### src/rtl/pipe_stage_skid.sv
// Pipeline stage register with valid/ready handshake, 2-entry skid buffer,
// stall/flush control, occupancy output and saturating perf counters.
module pipe_stage_skid #(
    parameter int unsigned          DATA_W  = 64,
    parameter logic [DATA_W-1:0]    NOP_VAL = '0,
    parameter int unsigned          CNT_W   = 16
) (
    input  logic              clk,
    input  logic              rst,
    input  logic              in_valid,
    output logic              in_ready,
    input  logic [DATA_W-1:0] in_data,
    output logic              out_valid,
    input  logic              out_ready,
    output logic [DATA_W-1:0] out_data,
    input  logic              stall,
    input  logic              flush,
    output logic [1:0]        occupancy,
    output logic [CNT_W-1:0]  stall_cnt,
    output logic [CNT_W-1:0]  flush_cnt
);

    localparam logic [CNT_W-1:0] CNT_MAX = '1;

    logic              m_valid, s_valid;
    logic [DATA_W-1:0] m_data, s_data;

    logic              m_valid_nxt, s_valid_nxt, in_ready_nxt;
    logic [DATA_W-1:0] m_data_nxt, s_data_nxt;
    logic [CNT_W-1:0]  stall_cnt_nxt, flush_cnt_nxt;

    logic in_t, out_t, held;

    assign in_t  = in_valid & in_ready;
    assign out_t = m_valid & out_ready & ~stall;
    assign held  = m_valid & (~out_ready | stall);

    assign out_valid = m_valid;
    assign out_data  = m_data;
    assign occupancy = {1'b0, m_valid} + {1'b0, s_valid};

    // Next-state for main/skid entries and event counters.
    always_comb begin
        m_valid_nxt   = m_valid;
        m_data_nxt    = m_data;
        s_valid_nxt   = s_valid;
        s_data_nxt    = s_data;
        stall_cnt_nxt = stall_cnt;
        flush_cnt_nxt = flush_cnt;

        if (flush) begin
            m_valid_nxt = 1'b0;
            m_data_nxt  = NOP_VAL;
            s_valid_nxt = 1'b0;
            s_data_nxt  = NOP_VAL;
            if ((m_valid | s_valid) && flush_cnt != CNT_MAX) begin
                flush_cnt_nxt = flush_cnt + CNT_W'(1);
            end
        end else begin
            if (out_t | ~m_valid) begin
                // Main entry is free: refill from skid first to keep FIFO order.
                if (s_valid) begin
                    m_valid_nxt = 1'b1;
                    m_data_nxt  = s_data;
                    s_valid_nxt = 1'b0;
                    s_data_nxt  = NOP_VAL;
                    if (in_t) begin
                        s_valid_nxt = 1'b1;
                        s_data_nxt  = in_data;
                    end
                end else if (in_t) begin
                    m_valid_nxt = 1'b1;
                    m_data_nxt  = in_data;
                end else begin
                    m_valid_nxt = 1'b0;
                    m_data_nxt  = NOP_VAL;
                end
            end else if (in_t) begin
                // Main entry held: absorb the in-flight beat into the skid.
                s_valid_nxt = 1'b1;
                s_data_nxt  = in_data;
            end
            if (held && stall_cnt != CNT_MAX) begin
                stall_cnt_nxt = stall_cnt + CNT_W'(1);
            end
        end

        in_ready_nxt = ~s_valid_nxt;
    end

    // State registers with synchronous active-low reset.
    always_ff @(posedge clk) begin
        if (!rst) begin
            m_valid   <= 1'b0;
            m_data    <= NOP_VAL;
            s_valid   <= 1'b0;
            s_data    <= NOP_VAL;
            in_ready  <= 1'b1;
            stall_cnt <= '0;
            flush_cnt <= '0;
        end else begin
            m_valid   <= m_valid_nxt;
            m_data    <= m_data_nxt;
            s_valid   <= s_valid_nxt;
            s_data    <= s_data_nxt;
            in_ready  <= in_ready_nxt;
            stall_cnt <= stall_cnt_nxt;
            flush_cnt <= flush_cnt_nxt;
        end
    end

endmodule
### config.mk
export PLATFORM = asap7
export DESIGN_NAME = pipe_stage_skid
export DESIGN_NICKNAME = d
export VERILOG_FILES = /design/src/rtl/pipe_stage_skid.sv
export SDC_FILE = /design/constraint.sdc
export NUM_CORES = 1
export LEC_CHECK = 0
export ABC_AREA = 1
export ABC_CLOCK_PERIOD_IN_PS = 380
export BUFFER_PORTS_ARGS = -buffer_cell BUFx4_ASAP7_75t_R
export CELL_PAD_IN_SITES_DETAIL_PLACEMENT = 1
export CELL_PAD_IN_SITES_GLOBAL_PLACEMENT = 1
export CORE_ASPECT_RATIO = 0.9
export CORE_UTILIZATION = 41
export CORNER = WC
export CTS_BUF_LIST = BUFx2_ASAP7_75t_R
export CTS_CLUSTER_SIZE = 8
export DETAILED_ROUTE_END_ITERATION = 12
export PLACE_DENSITY_LB_ADDON = 0.1
export SYNTH_ARGS = -nofsm -noshare
export SYNTH_HDL_FRONTEND = slang
export SYNTH_SLANG_ARGS = --single-unit
export TNS_END_PERCENT = 10
### constraint.sdc
# times in ps, capacitances in fF
create_clock -name clk -period 380 [get_ports clk]
set_clock_uncertainty 5 [all_clocks]
set_input_delay 76 -clock clk [delete_from_list [all_inputs] [get_ports clk]]
set_output_delay 76 -clock clk [all_outputs]
set_load 5 [all_outputs]
### asap7_excerpts/config.mk
# Excerpt of asap7/config.mk
# The design's config.mk overrides what is set with ?=.
export DONT_USE_CELLS          = *x1p*_ASAP7* *xp*_ASAP7*
export DONT_USE_CELLS          += SDF* ICG*
export PLACE_DENSITY ?= 0.60
export MIN_ROUTING_LAYER       ?= M2
export MIN_CLK_ROUTING_LAYER   ?= M4
export MAX_ROUTING_LAYER       ?= M7
### asap7_excerpts/tech.lef
# Excerpt of asap7/lef/asap7_tech_1x_201209.lef
LAYER M2
  TYPE ROUTING ;
  DIRECTION HORIZONTAL ;
  WIDTH 0.018 ;
  PITCH 0.045 0.036 ;
END M2
LAYER M3
  TYPE ROUTING ;
  DIRECTION VERTICAL ;
  PITCH 0.036 ;
  WIDTH 0.018 ;
END M3
LAYER M4
  TYPE ROUTING ;
  DIRECTION HORIZONTAL ;
  PITCH 0.048 ;
  WIDTH 0.024 ;
END M4
LAYER M5
  TYPE ROUTING ;
  DIRECTION VERTICAL ;
  PITCH 0.048 ;
  WIDTH 0.024 ;
END M5
LAYER M6
  TYPE ROUTING ;
  DIRECTION HORIZONTAL ;
  PITCH 0.064 ;
  WIDTH 0.032 ;
END M6
LAYER M7
  TYPE ROUTING ;
  DIRECTION VERTICAL ;
  PITCH 0.064 ;
  WIDTH 0.032 ;
  TYPE ROUTING ;
  DIRECTION VERTICAL ;
END M7
# Excerpt of asap7/lef/asap7sc7p5t_28_R_1x_220121a.lef
SITE asap7sc7p5t
  CLASS CORE ;
  SIZE 0.054 BY 0.270 ;
END asap7sc7p5t
### asap7_excerpts/setRC.tcl
# Excerpt of asap7/setRC.tcl
# kohm/um and fF/um, for estimates until the routed wires are extracted.
set_layer_rc -layer M2 -resistance 4.62311E-02 -capacitance 1.84542E-01
set_layer_rc -layer M3 -resistance 3.63251E-02 -capacitance 1.53955E-01
set_layer_rc -layer M4 -resistance 2.03083E-02 -capacitance 1.89434E-01
set_layer_rc -layer M5 -resistance 1.93005E-02 -capacitance 1.71593E-01
set_layer_rc -layer M6 -resistance 1.18619E-02 -capacitance 1.76146E-01
set_layer_rc -layer M7 -resistance 1.25311E-02 -capacitance 1.47030E-01
set_wire_rc -signal -resistance 3.23151E-02 -capacitance 1.73323E-01
set_wire_rc -clock -resistance 5.13971E-02 -capacitance 1.44549E-01
### asap7_excerpts/cells.lib
/* Parts of the Liberty data used for synthesis and timing (excerpt, values as in the source).
   Cells: for some kinds of gate, the type with the most instances after synthesis (run 1). Some
   cells of the worst setup path after layout (run 1) are included. Delay tables are given for some
   arcs of that path, cut to the rows and columns near its slews and loads. Of an arc's conditions,
   only those that set its delay on the path are kept. Further tables are examples, with their first
   few index points only. Units and nominal conditions, the same in each file, are given once.
   Everything else is left out. */
/* asap7/lib/NLDM/asap7sc7p5t_AO_RVT_SS_nldm_211120.lib.gz */
library (asap7sc7p5t_AO_RVT_SS_nldm_211120) {
  delay_model : table_lookup;
  capacitive_load_unit (1,ff);
  leakage_power_unit : "1pW";
  time_unit : "1ps";
  voltage_unit : "1V";
  nom_temperature : 100;
  nom_voltage : 0.63;
  operating_conditions (PVT_0P63V_100C) {
    process : 1;
    temperature : 100;
    voltage : 0.63;
  }
  lu_table_template (delay_template_7x7_x1) {
    variable_1 : input_net_transition;
    variable_2 : total_output_net_capacitance;
  }
  cell (AO22x1_ASAP7_75t_R) {
    area : 0.13122;
    pin (Y) {
      direction : output;
      function : "(A1 * A2) + (B1 * B2)";
      timing () {
        related_pin : "B1";
        timing_sense : positive_unate;
        timing_type : combinational;
        when : "(!A1 * A2 * B2)";
        cell_rise (delay_template_7x7_x1) {
          index_1 ("10, 20, 40");
          index_2 ("0.72, 1.44");
          values ( \
            "30.9194, 36.5739", \
            "33.4205, 39.0667", \
            "38.2289, 43.9043" \
          );
        }
      }
    }
    pin (A1) {
      direction : input;
      capacitance : 0.347415;
      rise_capacitance : 0.347415;
      fall_capacitance : 0.346017;
    }
    pin (A2) {
      direction : input;
      capacitance : 0.380679;
      rise_capacitance : 0.378304;
      fall_capacitance : 0.380679;
    }
    pin (B1) {
      direction : input;
      capacitance : 0.36981;
      rise_capacitance : 0.36981;
      fall_capacitance : 0.365026;
    }
    pin (B2) {
      direction : input;
      capacitance : 0.395381;
      rise_capacitance : 0.395381;
      fall_capacitance : 0.395198;
    }
  }
}
/* asap7/lib/NLDM/asap7sc7p5t_INVBUF_RVT_SS_nldm_220122.lib.gz */
library (asap7sc7p5t_INVBUF_RVT_SS_nldm_211120) {
  lu_table_template (delay_template_7x7_x1) {
    variable_1 : input_net_transition;
    variable_2 : total_output_net_capacitance;
  }
  cell (BUFx2_ASAP7_75t_R) {
    area : 0.0729;
    pin (Y) {
      direction : output;
      function : "A";
      timing () {
        related_pin : "A";
        timing_sense : positive_unate;
        timing_type : combinational;
        cell_fall (delay_template_7x7_x1) {
          index_1 ("20, 40");
          index_2 ("1.44, 2.88");
          values ( \
            "32.9584, 37.607", \
            "39.9892, 44.6455" \
          );
        }
      }
    }
    pin (A) {
      direction : input;
      capacitance : 0.5065;
      rise_capacitance : 0.5065;
      fall_capacitance : 0.506375;
    }
  }
  cell (BUFx6f_ASAP7_75t_R) {
    area : 0.1458;
    pin (Y) {
      direction : output;
      function : "A";
      timing () {
        related_pin : "A";
        timing_sense : positive_unate;
        timing_type : combinational;
        cell_rise (delay_template_7x7_x1) {
          index_1 ("20, 40, 80");
          index_2 ("5.76, 11.52, 23.04");
          values ( \
            "29.8465, 36.5101, 49.2132", \
            "36.4116, 43.1712, 55.8653", \
            "45.89, 52.7456, 65.4894" \
          );
        }
      }
    }
    pin (A) {
      direction : input;
      capacitance : 1.11924;
      rise_capacitance : 1.11924;
      fall_capacitance : 1.11802;
    }
  }
  cell (INVx1_ASAP7_75t_R) {
    area : 0.04374;
    leakage_power () {
      value : 707.158;
    }
    pin (Y) {
      direction : output;
      function : "!A";
    }
    pin (A) {
      direction : input;
      capacitance : 0.578766;
      rise_capacitance : 0.578766;
      fall_capacitance : 0.578112;
    }
  }
  cell (INVx2_ASAP7_75t_R) {
    area : 0.05832;
    pin (Y) {
      direction : output;
      function : "!A";
      timing () {
        related_pin : "A";
        timing_sense : negative_unate;
        timing_type : combinational;
        cell_rise (delay_template_7x7_x1) {
          index_1 ("10, 20");
          index_2 ("1.44, 2.88, 5.76");
          values ( \
            "10.9434, 15.7006, 24.985", \
            "14.43, 19.3887, 28.6687" \
          );
        }
      }
    }
    pin (A) {
      direction : input;
      capacitance : 1.10936;
      rise_capacitance : 1.10936;
      fall_capacitance : 1.10765;
    }
  }
}
/* asap7/lib/NLDM/asap7sc7p5t_OA_RVT_SS_nldm_211120.lib.gz */
library (asap7sc7p5t_OA_RVT_SS_nldm_211120) {
  lu_table_template (delay_template_7x7_x1) {
    variable_1 : input_net_transition;
    variable_2 : total_output_net_capacitance;
  }
  cell (OA21x2_ASAP7_75t_R) {
    area : 0.10206;
    leakage_power () {
      value : 2495.68;
    }
    pin (Y) {
      direction : output;
      function : "(A1 * B) + (A2 * B)";
    }
    pin (A1) {
      direction : input;
      capacitance : 0.513005;
      rise_capacitance : 0.508331;
      fall_capacitance : 0.513005;
    }
    pin (A2) {
      direction : input;
      capacitance : 0.542924;
      rise_capacitance : 0.542924;
      fall_capacitance : 0.542145;
    }
    pin (B) {
      direction : input;
      capacitance : 0.531608;
      rise_capacitance : 0.531608;
      fall_capacitance : 0.525547;
    }
  }
  cell (OAI21x1_ASAP7_75t_R) {
    area : 0.11664;
    pin (Y) {
      direction : output;
      function : "(!A1 * !A2) + (!B)";
      timing () {
        related_pin : "B";
        timing_sense : negative_unate;
        timing_type : combinational;
        when : "(!A1 * A2)";
        cell_fall (delay_template_7x7_x1) {
          index_1 ("10, 20");
          index_2 ("2.88, 5.76");
          values ( \
            "22.6897, 35.372", \
            "26.0018, 38.6751" \
          );
        }
      }
    }
    pin (A1) {
      direction : input;
      capacitance : 1.02824;
      rise_capacitance : 1.02824;
      fall_capacitance : 1.01848;
    }
    pin (A2) {
      direction : input;
      capacitance : 0.874367;
      rise_capacitance : 0.874367;
      fall_capacitance : 0.872499;
    }
    pin (B) {
      direction : input;
      capacitance : 1.16756;
      rise_capacitance : 1.16664;
      fall_capacitance : 1.16756;
    }
  }
}
/* asap7/lib/NLDM/asap7sc7p5t_SEQ_RVT_SS_nldm_220123.lib */
library (asap7sc7p5t_SEQ_RVT_SS_nldm_220123) {
  lu_table_template (delay_template_7x7) {
    variable_1 : input_net_transition;
    variable_2 : total_output_net_capacitance;
  }
  power_lut_template (passive_power_template_7x1) {
    variable_1 : input_transition_time;
  }
  cell (DFFHQNx1_ASAP7_75t_R) {
    area : 0.2916;
    leakage_power () {
      value : 3148.24;
    }
    pin (QN) {
      direction : output;
      function : "IQN";
      timing () {
        related_pin : "CLK";
        timing_sense : non_unate;
        timing_type : rising_edge;
        cell_fall (delay_template_7x7) {
          index_1 ("40, 80");
          index_2 ("0.72, 1.44, 2.88");
          values ( \
            "81.2066, 89.5065, 102.591", \
            "91.8459, 100.137, 113.216" \
          );
        }
      }
    }
    pin (CLK) {
      direction : input;
      capacitance : 0.446638;
      rise_capacitance : 0.446567;
      fall_capacitance : 0.446638;
      internal_power () {
        when : "(!D * !QN)";
        fall_power (passive_power_template_7x1) {
          index_1 ("5, 10");
          values ( \
            "0.451302, 0.449199" \
          );
        }
      }
    }
    pin (D) {
      direction : input;
      capacitance : 0.524726;
      rise_capacitance : 0.524726;
      fall_capacitance : 0.518657;
    }
    ff (IQN,IQNN) {
      clocked_on : "CLK";
      next_state : "!D";
    }
  }
}
/* asap7/lib/NLDM/asap7sc7p5t_SIMPLE_RVT_SS_nldm_211120.lib.gz */
library (asap7sc7p5t_SIMPLE_RVT_SS_nldm_211120) {
  power_lut_template (power_template_7x7_x1) {
    variable_1 : input_transition_time;
    variable_2 : total_output_net_capacitance;
  }
  cell (AND2x2_ASAP7_75t_R) {
    area : 0.08748;
    leakage_power () {
      value : 2258.46;
    }
    pin (Y) {
      direction : output;
      function : "(A * B)";
    }
    pin (A) {
      direction : input;
      capacitance : 0.447496;
      rise_capacitance : 0.447496;
      fall_capacitance : 0.437154;
    }
    pin (B) {
      direction : input;
      capacitance : 0.490388;
      rise_capacitance : 0.489888;
      fall_capacitance : 0.490388;
    }
  }
  cell (NOR2x1_ASAP7_75t_R) {
    area : 0.08748;
    leakage_power () {
      value : 1352.53;
    }
    pin (Y) {
      direction : output;
      function : "(!A * !B)";
      internal_power () {
        related_pin : "B";
        rise_power (power_template_7x7_x1) {
          index_1 ("5, 10, 20");
          index_2 ("0.72, 1.44, 2.88");
          values ( \
            "0.179063, 0.181669, 0.1831", \
            "0.174262, 0.177388, 0.180003", \
            "0.170389, 0.172932, 0.176836" \
          );
        }
      }
    }
    pin (A) {
      direction : input;
      capacitance : 0.940205;
      rise_capacitance : 0.913092;
      fall_capacitance : 0.940205;
    }
    pin (B) {
      direction : input;
      capacitance : 0.955654;
      rise_capacitance : 0.955654;
      fall_capacitance : 0.953931;
    }
  }
}
# Cells and area after synthesis (run 1), for the excerpt's cell types
[synth_cell_usage]
columns = ["cell_type", "count", "total_area_um2"]
rows = [
  ["DFFHQNx1", 163, 47.531],
  ["INVx1", 121, 5.293],
  ["NOR2x1", 118, 10.323],
  ["AND2x2", 77, 6.736],
  ["OA21x2", 71, 7.246],
  ["AO22x1", 66, 8.661],
  ["BUFx2", 48, 3.499],
  ["OAI21x1", 17, 1.983],
  ["BUFx6f", 8, 1.166],
  ["INVx2", 6, 0.350],
  ["other types (14)", 258, 28.883],
  ["total", 953, 121.670],
]

# Worst setup path after layout (run 1), arc by arc
# Loads are pin plus wire capacitance. Wire resistance can move a delay away from a plain table lookup.
[layout_launch]
path_kind = "register to register"
launch_clock_arrival_ps = 134.3
[layout_arcs]
columns = ["cell_type", "arc", "edge_in_out", "input_wire_delay_ps", "input_slew_ps", "load_cap_fF", "arc_delay_ps", "out_arrival_ps"]
rows = [
  ["DFFHQNx1", "CLK->QN", "rise->fall", 0.0, 72.6, 1.27, 96.2, 230.5],
  ["BUFx2", "A->Y", "fall->fall", 0.1, 37.6, 0.63, 36.5, 267.1],
  ["BUFx3", "A->Y", "fall->fall", 0.0, 11.4, 1.86, 27.9, 295.0],
  ["INVx3", "A->Y", "fall->rise", 0.2, 14.0, 2.35, 12.9, 308.2],
  ["OAI21x1", "B->Y", "rise->fall", 0.2, 15.7, 4.46, 31.0, 339.3],
  ["BUFx3", "A->Y", "fall->fall", 1.1, 50.7, 2.49, 42.3, 382.8],
  ["INVx2", "A->Y", "fall->rise", 0.1, 17.1, 1.21, 12.6, 395.5],
  ["AO21x2", "A1->Y", "rise->rise", 0.1, 13.5, 8.13, 54.6, 450.1],
  ["BUFx6f", "A->Y", "rise->rise", 1.5, 67.5, 9.68, 46.0, 497.6],
  ["AO22x1", "B1->Y", "rise->rise", 3.5, 34.5, 0.77, 37.2, 538.3],
]
[layout_capture]
arrival_ps = 538.4
t_required_ps = 485.9
slack_ps = -52.5

==> summary.txt, run 1 <==
Outcome
  • Status: complete, but fails checks
  • Violated checks: setup timing

Synthesis
  • Sequential-to-total area share from yosys stat: 39.07%
  • Avg Inst Size Synth: 0.1277 um2
  • Post-synthesis cell count: ~950
  • Count leader, synth: DFFHQNx1
  • Synth top area share: 39.07%
  • Synth top cells by count: DFFHQNx1 (163), INVx1 (121), NOR2x1 (118)
  • Asr flop ratio synth: 0%
  • Top FF cell, synth: DFFHQNx1
  • Area of the mapped netlist: between 100 and 150 um2
  • Post-synthesis cell type count: 24
  • FF+latch count, synth: between 150 and 200
  • Top cells by area, synth: DFFHQNx1 (39%), NOR2x1 (8.5%), OAI22x1 (7.4%)
  • Dominant cell type by area after synthesis: DFFHQNx1
  • Post-Syn Nets: approximately 1,000
  • Syn. warnings: 1

Run
  • Max-cap viol count: 0

Placement
  • Count of input and output buffers: ~170
  • Post-DP HPWL: 2038 um
  • Dpl ws: -11.90 ps
  • Gp weighted congestion: between 0.5 and 0.6
  • Cell Area, Placed: 144.2 um2

Min path
  • Hold Crit Start: in_data[20]
  • Worst hold path type: in2reg

STA
  • Setup TNS Final: -6159 ps
  • Final min period: 432.5 ps
  • Highest clock rate: approximately 2300 MHz
  • Final setup margin: -52.53 ps
  • Final Hold Vio Count: 0
  • Worst slew pin tran: 191.7 ps
  • Slew Limit Headroom: 40.09%
  • Final setup viols: between 200 and 250
  • RSZ-0062 raised after global routing: yes
  • Final Hold Slack: 14.84 ps
  • Slew Limit Fails: 0
  • Part of the cycle the worst path needs: 113.8%

GRT
  • Largest net degree at the start of global routing: 66
  • Vias in the first global route: approximately 9,500
  • Gr usage total: 10.04%
  • GRT Residual Overflow: 0
  • First-pass GRT wire length: slightly below 5000 um

Worst setup path
  • Worst Setup Start Kind: flip-flop
  • Largest delay share family, worst path: buffers and inverters
  • CP arrival: between 500 and 600 ps
  • CP startpoint: out_valid
  • CP max FO: 16
  • Req. time, crit path: 486 ps
  • Crit Path Class: reg2reg
  • Worst path cell trace: BUFx2 > BUFx3 > INVx3 > OAI21x1 > BUFx3 > INVx2 > AO21x2 > BUFx6f > AO22x1
  • Slowest CP cell: DFFHQNx1
  • Crit path capture type: flip-flop
  • Most used cell, CP: BUFx3
  • CP bufs+invs: 6
  • Worst R2R Start: out_valid
  • Slowest Stage Delay on Critical Path: 96 ps

Route
  • First DRT Iteration DRCs: 151
  • Wire length on M2: roughly 1300 um
  • Vias post-DR: between 9,000 and 10,000
  • M3 routed WL: 1514 um
  • M4 routed WL: 218 um
  • Total wire length: 3130 um
  • Drt wl/cell: roughly 2.2 um
  • Pre-Repair DR Iteration Count: 3
  • DRC Markers: 0
  • Routed Antenna Nets: 0
  • Vias per inst: around 6.6

Power
  • Sw frac: between 20% and 30%
  • P_sw: ~230 uW
  • Leakage: between 2000 and 3000 nW
  • Clock power frac: about 30%
  • PwrDens: ~4500 nW/um2
  • Combinational group share of total power: between 10% and 20%
  • Peak VDD IR: around 0.0018 V
  • Sequential share of power: 54.2%
  • Internal power: between 500 and 600 uW

Die
  • DIE AREA: between 300 and 400 um2
  • Initial Util: 41.52%
  • Row cnt: 60
  • I/O Pins: 170
  • Core area: 293.1 um2
  • Die W: 20.16 um
  • Die Y-Extent: 18.34 um

Final layout
  • Area delta synth->final: 37.47%
  • Fillers: between 2,000 and 2,500
  • Nets@finish: about 1,400
  • ANT cells: 0
  • Multi-input logic area: roughly 63 um2
  • Layout cell share with drive strength beyond 1: about half
  • Sequential cell area: about 48 um2
  • Finished Cell Area: approximately 170 um2

CTS
  • Worst-Skew Late Latency: 138 ps
  • CTS sink count: about 160
  • CTS tree: done
  • Maximum clock path buffer count: 2
  • Root Driver: BUFx2
  • Clock buffers created by TritonCTS: 17
  • Clk pin slew, worst setup/hold paths: ~84 ps
  • Number of H-tree levels: 4
[metrics by stage]
| step | power (mW) | util (%) | instances |
|---|---|---|---|
| finish | 0.7606 | 57.07 | 1447 |
| global route | 0.7827 | 57.07 | 1447 |
| CTS | 0.7601 | 55.52 | 1401 |
| detailed placement | 0.5330 | 49.19 | 1256 |
| global placement | 0.5328 | 49.19 | 1256 |
| floorplan | 0.4972 | - | 953 |
[placed cells by master (no fill, tap or decap), drive strengths merged, types with 10 or more instances in the layout]
cell type    n
OAI22       62
DFFHQN     163
OA21        71
AND2        77
BUF        425
OAI21       17
INV        137
AO22        66
NOR2       121
AOI21       29
XOR2        10
AND3        72
NAND2       52
[flip-flops by register name, summed over array words and instances (netlist names)]
signal and flops:
s_data 64, s_valid 1, out_data 64, in_ready 1, out_valid 1, stall_cnt 16, flush_cnt 16
[area by class of cell]
type,instances,share of cell area [%]
multi-input cells,596,37.69
flip-flops and latches,163,28.42
repair buffers,408,25.45
inverters,129,4.010
well taps,120,2.092
clock inverters,14,1.595
clock buffers,17,0.7409
[worst min-delay path, delay by kind of cell]
family,cells,cell delay (ps)
AO/OA/AOI/OAI,1,32
AND/OR/NAND/NOR,1,27
buffers and inverters,2,60
[routing by layer]
metal	up-vias	GRT usage (%)
M1	3864	-
M2	5203	23.76
M3	437	20.25
M4	101	2.896
M5	2	2.043
M6	0	0
M7	-	0
[worst paths after layout]
kind	to	slack (ps)	cells after the start
max reg2reg	s_data[23]	-53	9
min reg2reg	out_data[21]	91	2
min	s_data[20]	15	4
max	s_data[23]	-53	9
[power groups by stage]
stage | Combinational, mW | Sequential, mW | Clock, mW
final | 0.125 | 0.412 | 0.224
after global routing | 0.131 | 0.413 | 0.239
after CTS | 0.121 | 0.412 | 0.227
after detailed placement | 0.105 | 0.428 | 0
after global placement | 0.104 | 0.428 | 0
after floorplan | 0.0693 | 0.428 | 0
[kinds of logic (layout without fill, tap and decap cells)]
group	Yosys count	after routing	synth area share [%]
xor gates and xnor gates	10	10	1.318
DFF	163	163	39.07
buffers and inverters	194	568	9.383
and+or+nand+nor	333	333	24.75
AOI/OAI and AO/OA	253	253	25.49
[what timing repair did]
item                                   4_1_cts  5_1_grt
endpoints found under the hold margin       64       12
pin swaps                                    6       41
resized for setup                          294       32
hold buffers                                64       12
cloned                                       0        3
setup endpoints to repair                  200      261
setup buffers                               51       31
Note: power is estimated with default switching activity, not from simulation.
==> inputs of run 2 (changes only) <==
--- a/config.mk
+++ b/config.mk
@@ -6,12 +6,12 @@
 export NUM_CORES = 1
 export LEC_CHECK = 0
 export ABC_AREA = 1
-export ABC_CLOCK_PERIOD_IN_PS = 380
+export ABC_CLOCK_PERIOD_IN_PS = 510
 export BUFFER_PORTS_ARGS = -buffer_cell BUFx4_ASAP7_75t_R
 export CELL_PAD_IN_SITES_DETAIL_PLACEMENT = 1
 export CELL_PAD_IN_SITES_GLOBAL_PLACEMENT = 1
 export CORE_ASPECT_RATIO = 0.9
-export CORE_UTILIZATION = 41
+export CORE_UTILIZATION = 45
 export CORNER = WC
 export CTS_BUF_LIST = BUFx2_ASAP7_75t_R
 export CTS_CLUSTER_SIZE = 8
==> constraint.sdc (replaced) <==
# times in ps, capacitances in fF
create_clock -name clk -period 510 [get_ports clk]
set_clock_uncertainty 5 [all_clocks]
set_input_delay 102 -clock clk [delete_from_list [all_inputs] [get_ports clk]]
set_output_delay 102 -clock clk [all_outputs]
set_load 5 [all_outputs]
==> summary.txt, run 2 (same netlist as run 1, synthesis figures left out) <==
Outcome
  • Status: finished, final reports clean

GRT
  • Vias in the first global route: 8,520 (-9.9%)
  • Gr usage total: 9.818% (-0.23 points)
  • GRT Residual Overflow: 0 (unchanged)
  • Largest net degree at the start of global routing: 66 (unchanged)
  • First-pass GRT wire length: 4240 um (-12%)

Route
  • Total wire length: 2697 um (-14%)
  • Vias post-DR: 8,548 (-11%)
  • First DRT Iteration DRCs: 106 (-30%)
  • Drt wl/cell: 2.173 um (+0.47%)
  • Pre-Repair DR Iteration Count: 3 (unchanged)
  • M4 routed WL: 195 um (-11%)
  • Vias per inst: 6.888 (+3.7%)
  • Routed Antenna Nets: 0 (unchanged)
  • DRC Markers: 0 (unchanged)
  • M3 routed WL: 1287 um (-15%)
  • Wire length on M2: 1131 um (-15%)

STA
  • Setup TNS Final: 0 ps (+6159 ps)
  • Final setup viols: 0 (-100%)
  • Final setup margin: 30.26 ps (+82.79 ps)
  • Final min period: around 480 ps
  • Slew Limit Headroom: 29.67% (-10 points)
  • Final Hold Vio Count: 0 (unchanged)
  • Slew Limit Fails: 0 (unchanged)
  • Part of the cycle the worst path needs: about 94%
  • Worst slew pin tran: 225.1 ps (+33.34 ps)
  • RSZ-0062 raised after global routing: no
  • Highest clock rate: around 2100 MHz

Power
  • Power Total: 549.4 uW (-28%)
  • PwrDens: 3818 nW/um2 (-16%)
  • Leakage: 1945 nW (-27%)
  • Peak VDD IR: 0.001718 V (-5.4%)

Placement
  • Cell Area, Placed: 139.2 um2 (-3.5%)
  • Placed cells: 1,197 (-4.7%)
  • Post-DP HPWL: 1842 um (-9.6%)
  • Dpl ws: 36.25 ps (+48.15 ps)
  • Count of input and output buffers: 169 (unchanged)
  • Gp weighted congestion: 0.5434 (-1.1%)

Final layout
  • Commonest cells after routing, fill and taps aside: BUFx4 (169), DFFHQNx1 (163), INVx1 (120), NOR2x1 (118), AND2x2 (77)
  • ANT cells: 0 (unchanged)
  • Commonest non-fill, non-tap cell in the layout: BUFx4
  • Fillers: 1,847 (-11%)
  • Layout cell share with drive strength beyond 1: 36.47% (-13 points)
  • Area delta synth->final: 18.25%
  • Nets@finish: 1,184 (-15%)
  • Final cell count without fillers: 1,241 (-14%)
  • Finished Cell Area: 143.9 um2 (-14%)

Worst setup path
  • CP max FO: 6 (-10)
  • Worst Setup Start Kind: flip-flop
  • CP arrival: 373 ps (-166 ps)
  • Slowest CP cell: DFFHQNx1
  • Crit path capture type: primary output
  • Worst path cell trace: XOR2x2 > BUFx4
  • Slowest Stage Delay on Critical Path: 132 ps (+36 ps)
  • Crit Path Class: reg2out
  • Req. time, crit path: 403 ps (-83 ps)

CTS
  • Maximum clock path buffer count: 2 (unchanged)
  • Clk pin slew, worst setup/hold paths: 81 ps (-3 ps)
  • CTS sink count: 163 (unchanged)
  • Clock buffers created by TritonCTS: 17 (unchanged)
  • Number of H-tree levels: 4 (unchanged)
  • Root Driver: BUFx2
  • CTS tree: done
  • Worst-Skew Late Latency: 133 ps (-5 ps)

Die
  • I/O Pins: 170 (unchanged)
  • Row cnt: 57 (-5.0%)
  • Die W: 19.33 um (-4.1%)
  • Core area: 265.9 um2 (-9.3%)
  • DIE AREA: 340.2 um2 (-8.0%)
  • Die Y-Extent: 17.60 um (-4.1%)
  • Initial Util: 45.75% (+4.2 points)

Min path
  • Worst hold path type: in2reg

Run
  • Max-cap viol count: 0 (unchanged)
[run 2: critical path, delay by kind of cell (launching register included)]
kind                   cells  cell delay, ps
flip-flops                 1             132
buffers and inverters      1              48
XOR/XNOR                   1              60
[run 2: repair_timing]
action / in CTS / in global routing
hold buffers: 0 / 11
setup endpoints to repair: 0 / 2
setup buffers: 0 / 1
gates resized for setup: 0 / 1
hold endpoints to repair: 0 / 11
[run 2: cell type report]
type	instances	area, um2	share of cell area [%]
clock buffers	19	1.385	0.9627
clock inverters	13	2.449	1.702
inverters	129	5.876	4.084
multi-input cells	596	62.74	43.61
flip-flops and latches	163	47.53	33.04
well taps	114	3.324	2.311
repair buffers	207	20.57	14.30
[run 2: path summary, 6_finish.rpt]
kind | start | to | slack [ps] | cells past startpoint
worst max-delay path | s_valid | occupancy[0] | 30 | 2
worst min-delay path | in_data[9] | s_data[9] | 16 | 3
worst max register to register | stall_cnt[4] | stall_cnt[0] | 48 | 7
worst min register to register | stall_cnt[6] | stall_cnt[6] | 88 | 1
[run 2: per-stage QoR]
stage               utilization (%)  hold slack, ps
floorplan                         -           84.49
global placement              52.32           90.25
detailed placement            52.32           91.17
CTS                           53.77           5.996
global route                  54.10         0.01153
finish                        54.10           15.96
[run 2: per-layer routing]
| layer | vias to the layer above | part of all wire, % | track usage, % |
|---|---|---|---|
| M7 | - | 0 | 0 |
| M6 | 0 | 0 | 0 |
| M5 | 0 | 3.0 | 2.140 |
| M4 | 107 | 7.2 | 3.204 |
| M3 | 360 | 48 | 19.81 |
| M2 | 4618 | 42 | 22.70 |
| M1 | 3463 | - | - |
[run 2: power by group]
part	leakage (nW)	internal, mW	switching (mW)
clock	42.7	0.0459	0.121
combinational	1490	0.0356	0.0381
sequential	416	0.303	0.00386
total	1950	0.384	0.163
==> inputs of run 3 (changes only) <==
--- a/config.mk
+++ b/config.mk
@@ -17,6 +17,7 @@
 export CTS_CLUSTER_SIZE = 8
 export DETAILED_ROUTE_END_ITERATION = 12
 export PLACE_DENSITY_LB_ADDON = 0.1
+export SLEW_MARGIN = 20
 export SYNTH_ARGS = -nofsm -noshare
 export SYNTH_HDL_FRONTEND = slang
 export SYNTH_SLANG_ARGS = --single-unit
==> constraint.sdc (replaced) <==
# times in ps, capacitances in fF
create_clock -name clk -period 510 [get_ports clk]
set_clock_uncertainty 5 [all_clocks]
set_input_delay 51 -clock clk [delete_from_list [all_inputs] [get_ports clk]]
set_output_delay 51 -clock clk [all_outputs]
set_load 5 [all_outputs]
==> summary.txt, run 3 (same netlist as run 1, synthesis figures left out) <==
Placement
  • Count of input and output buffers: 169 (unchanged)
  • Placed cells: 1,194 (-0.25%)
  • Post-DP HPWL: 1832 um (-0.56%)
  • Gp weighted congestion: 0.5304 (-2.4%)

Die
  • Die W: 19.33 um (unchanged)
  • Row cnt: 57 (unchanged)
  • Initial Util: 45.75% (unchanged)
  • I/O Pins: 170 (unchanged)
  • Core area: 265.9 um2 (unchanged)
  • Die Y-Extent: 17.60 um (unchanged)
  • DIE AREA: 340.2 um2 (unchanged)

Final layout
  • Fillers: 1,946 (+5.4%)
  • Area delta synth->final: 27.33%
  • Nets@finish: 1,318 (+11%)
  • ANT cells: 0 (unchanged)
  • Layout cell share with drive strength beyond 1: 43.22% (+6.8 points)
  • Commonest cells after routing, fill and taps aside: BUFx2 (178), BUFx4 (169), DFFHQNx1 (163), INVx1 (120), NOR2x1 (118)
  • Final cell count without fillers: 1,375 (+11%)
  • Commonest non-fill, non-tap cell in the layout: BUFx2

Route
  • Total wire length: 2882 um (+6.9%)
  • Drt wl/cell: 2.096 um (-3.6%)
  • Vias post-DR: 9,277 (+8.5%)
  • First DRT Iteration DRCs: 166 (+57%)
  • DRC Markers: 0 (unchanged)
  • Vias per inst: 6.747 (-2.0%)
  • Pre-Repair DR Iteration Count: 3 (unchanged)
  • Routed Antenna Nets: 0 (unchanged)

STA
  • Highest clock rate: 2076 MHz (-0.41%)
  • Setup TNS Final: 0 ps (unchanged)
  • Final Hold Vio Count: 0 (unchanged)
  • Part of the cycle the worst path needs: 94.45% (+0.38 points)
  • Final min period: 481.7 ps (+1.951 ps)
  • Worst slew pin tran: 223.4 ps (-1.639 ps)
  • Final setup viols: 0 (unchanged)
  • Slew Limit Fails: 0 (unchanged)
  • Slew Limit Headroom: 30.18% (+0.51 points)
  • RSZ-0062 raised after global routing: no

Worst setup path
  • Req. time, crit path: 454 ps (+51 ps)
  • Crit Path Class: reg2out
  • Worst Setup Start Kind: flip-flop
  • Reg2reg path depth: 6 (-1)
  • Reg-to-Reg End: in_ready
  • CP arrival: 426 ps (+53 ps)
  • Crit path capture type: primary output
  • CP max FO: 29 (+23)
  • Worst R2R Start: out_valid
  • R2r setup slk: 48 ps (about the same)

Power
  • Clock power frac: 31.4% (+1.0 points)
  • Sequential share of power: 53.2% (-2.7 points)
  • Peak VDD IR: 0.001405 V (-18%)
  • Sw frac: 30.78% (+1.1 points)
  • Combinational group share of total power: 15.4% (+1.7 points)
  • P_sw: 178.0 uW (+9.2%)
  • Internal power: 398.3 uW (+3.6%)
  • Leakage: 2087 nW (+7.3%)
  • PwrDens: 3734 nW/um2 (-2.2%)

CTS
  • Clock buffers created by TritonCTS: 17 (unchanged)
  • Clk pin slew, worst setup/hold paths: 80 ps (about the same)
  • Number of H-tree levels: 4 (unchanged)
  • Root Driver: BUFx2
  • CTS tree: done
  • CTS sink count: 163 (unchanged)
  • Worst-Skew Late Latency: 138 ps (+5 ps)
  • Maximum clock path buffer count: 2 (unchanged)

GRT
  • Vias in the first global route: 9,412 (+10%)
  • GRT Residual Overflow: 0 (unchanged)
  • First-pass GRT wire length: 4602 um (+8.5%)
  • Largest net degree at the start of global routing: 66 (unchanged)
  • Gr usage total: 10.51% (+0.69 points)

Run
  • Max-cap viol count: 0 (unchanged)

Outcome
  • Status: finished, final reports clean

Min path
  • Hold Crit Start: flush
  • WHS Path Cells: 5 (+2)
  • Worst hold path type: in2reg
  • End of the worst hold path: stall_cnt[12]
[run 3: cell count changes in the layout (fill, tap and decap cells not counted), moves of 2 or more]
cell        before  now
BUFx6f           4    7
INVx4            4    1
BUFx3            6    0
CKINVDCx8        1    4
BUFx2           43  178
CKINVDCx10       0    2
INVx2            4    6
[run 3: per-stage QoR]
stage / util, % / hold WS (ps) / area, um2 / total power, mW / setup WS (ps)
2_1_floorplan: - / 64.26 / 121.7 / 0.3707 / 94.04
4_1_cts: 57.81 / 2.644 / 153.7 / 0.5791 / 0.9328
6_report: 58.26 / 12.35 / 154.9 / 0.5785 / 28.31
5_1_grt: 58.26 / 0.8276 / 154.9 / 0.5955 / 2.050
3_3_place_gp: 52.29 / 88.36 / 139.1 / 0.3935 / 71.78
3_5_place_dp: 52.29 / 89.22 / 139.1 / 0.3937 / 64.91
[run 3: worst max path at each step]
stage	startpoint	end	cells past startpoint
after floorplan	out_valid	stall_cnt[9]	8
after global placement	out_valid	stall_cnt[9]	8
after detailed placement	out_valid	stall_cnt[9]	8
after CTS	in_ready	in_ready	3
after global routing	in_ready	in_ready	3
final	in_ready	in_ready	3
[run 3: layout make-up]
cell class / count / area (um2) / share of cell area (%)
multi-input combinational: 596 / 62.74 / 40.50
timing repair buffer: 341 / 30.47 / 19.67
clock buffer: 17 / 1.239 / 0.7999
clock inverter: 15 / 3.732 / 2.409
tap: 114 / 3.324 / 2.146
sequential: 163 / 47.53 / 30.68
inverter: 129 / 5.890 / 3.802
[run 3: power groups by stage]
stage | Sequential [mW] | Clock, mW | Combinational (mW)
3_5_place_dp | 0.319 | 0 | 0.0742
6_report | 0.308 | 0.182 | 0.0889
2_1_floorplan | 0.319 | 0 | 0.0517
5_1_grt | 0.308 | 0.194 | 0.0932
3_3_place_gp | 0.319 | 0 | 0.0740
4_1_cts | 0.308 | 0.184 | 0.0876
[run 3: layer usage]
metal  global-route usage, %  vias to the layer above  wire (um)
M1                         -                     3731          -
M2                     24.10                     5055       1180
M3                     21.51                      387       1396
M4                     2.773                      104        201
M5                     2.812                        0        103
M6                         0                        0          0
M7                         0                        -          0
[run 3: critical path, stage by stage (launching register included)]
cell and delay [ps]:
DFFHQNx1 114, INVx5 55, BUFx2 65, BUFx4 56
[run 3: what timing repair did]
action	in CTS	in global routing
resized for setup	0	2
endpoints found under the hold margin	131	15
setup buffers	0	1
endpoints found under the setup margin	0	1
hold buffers	133	15
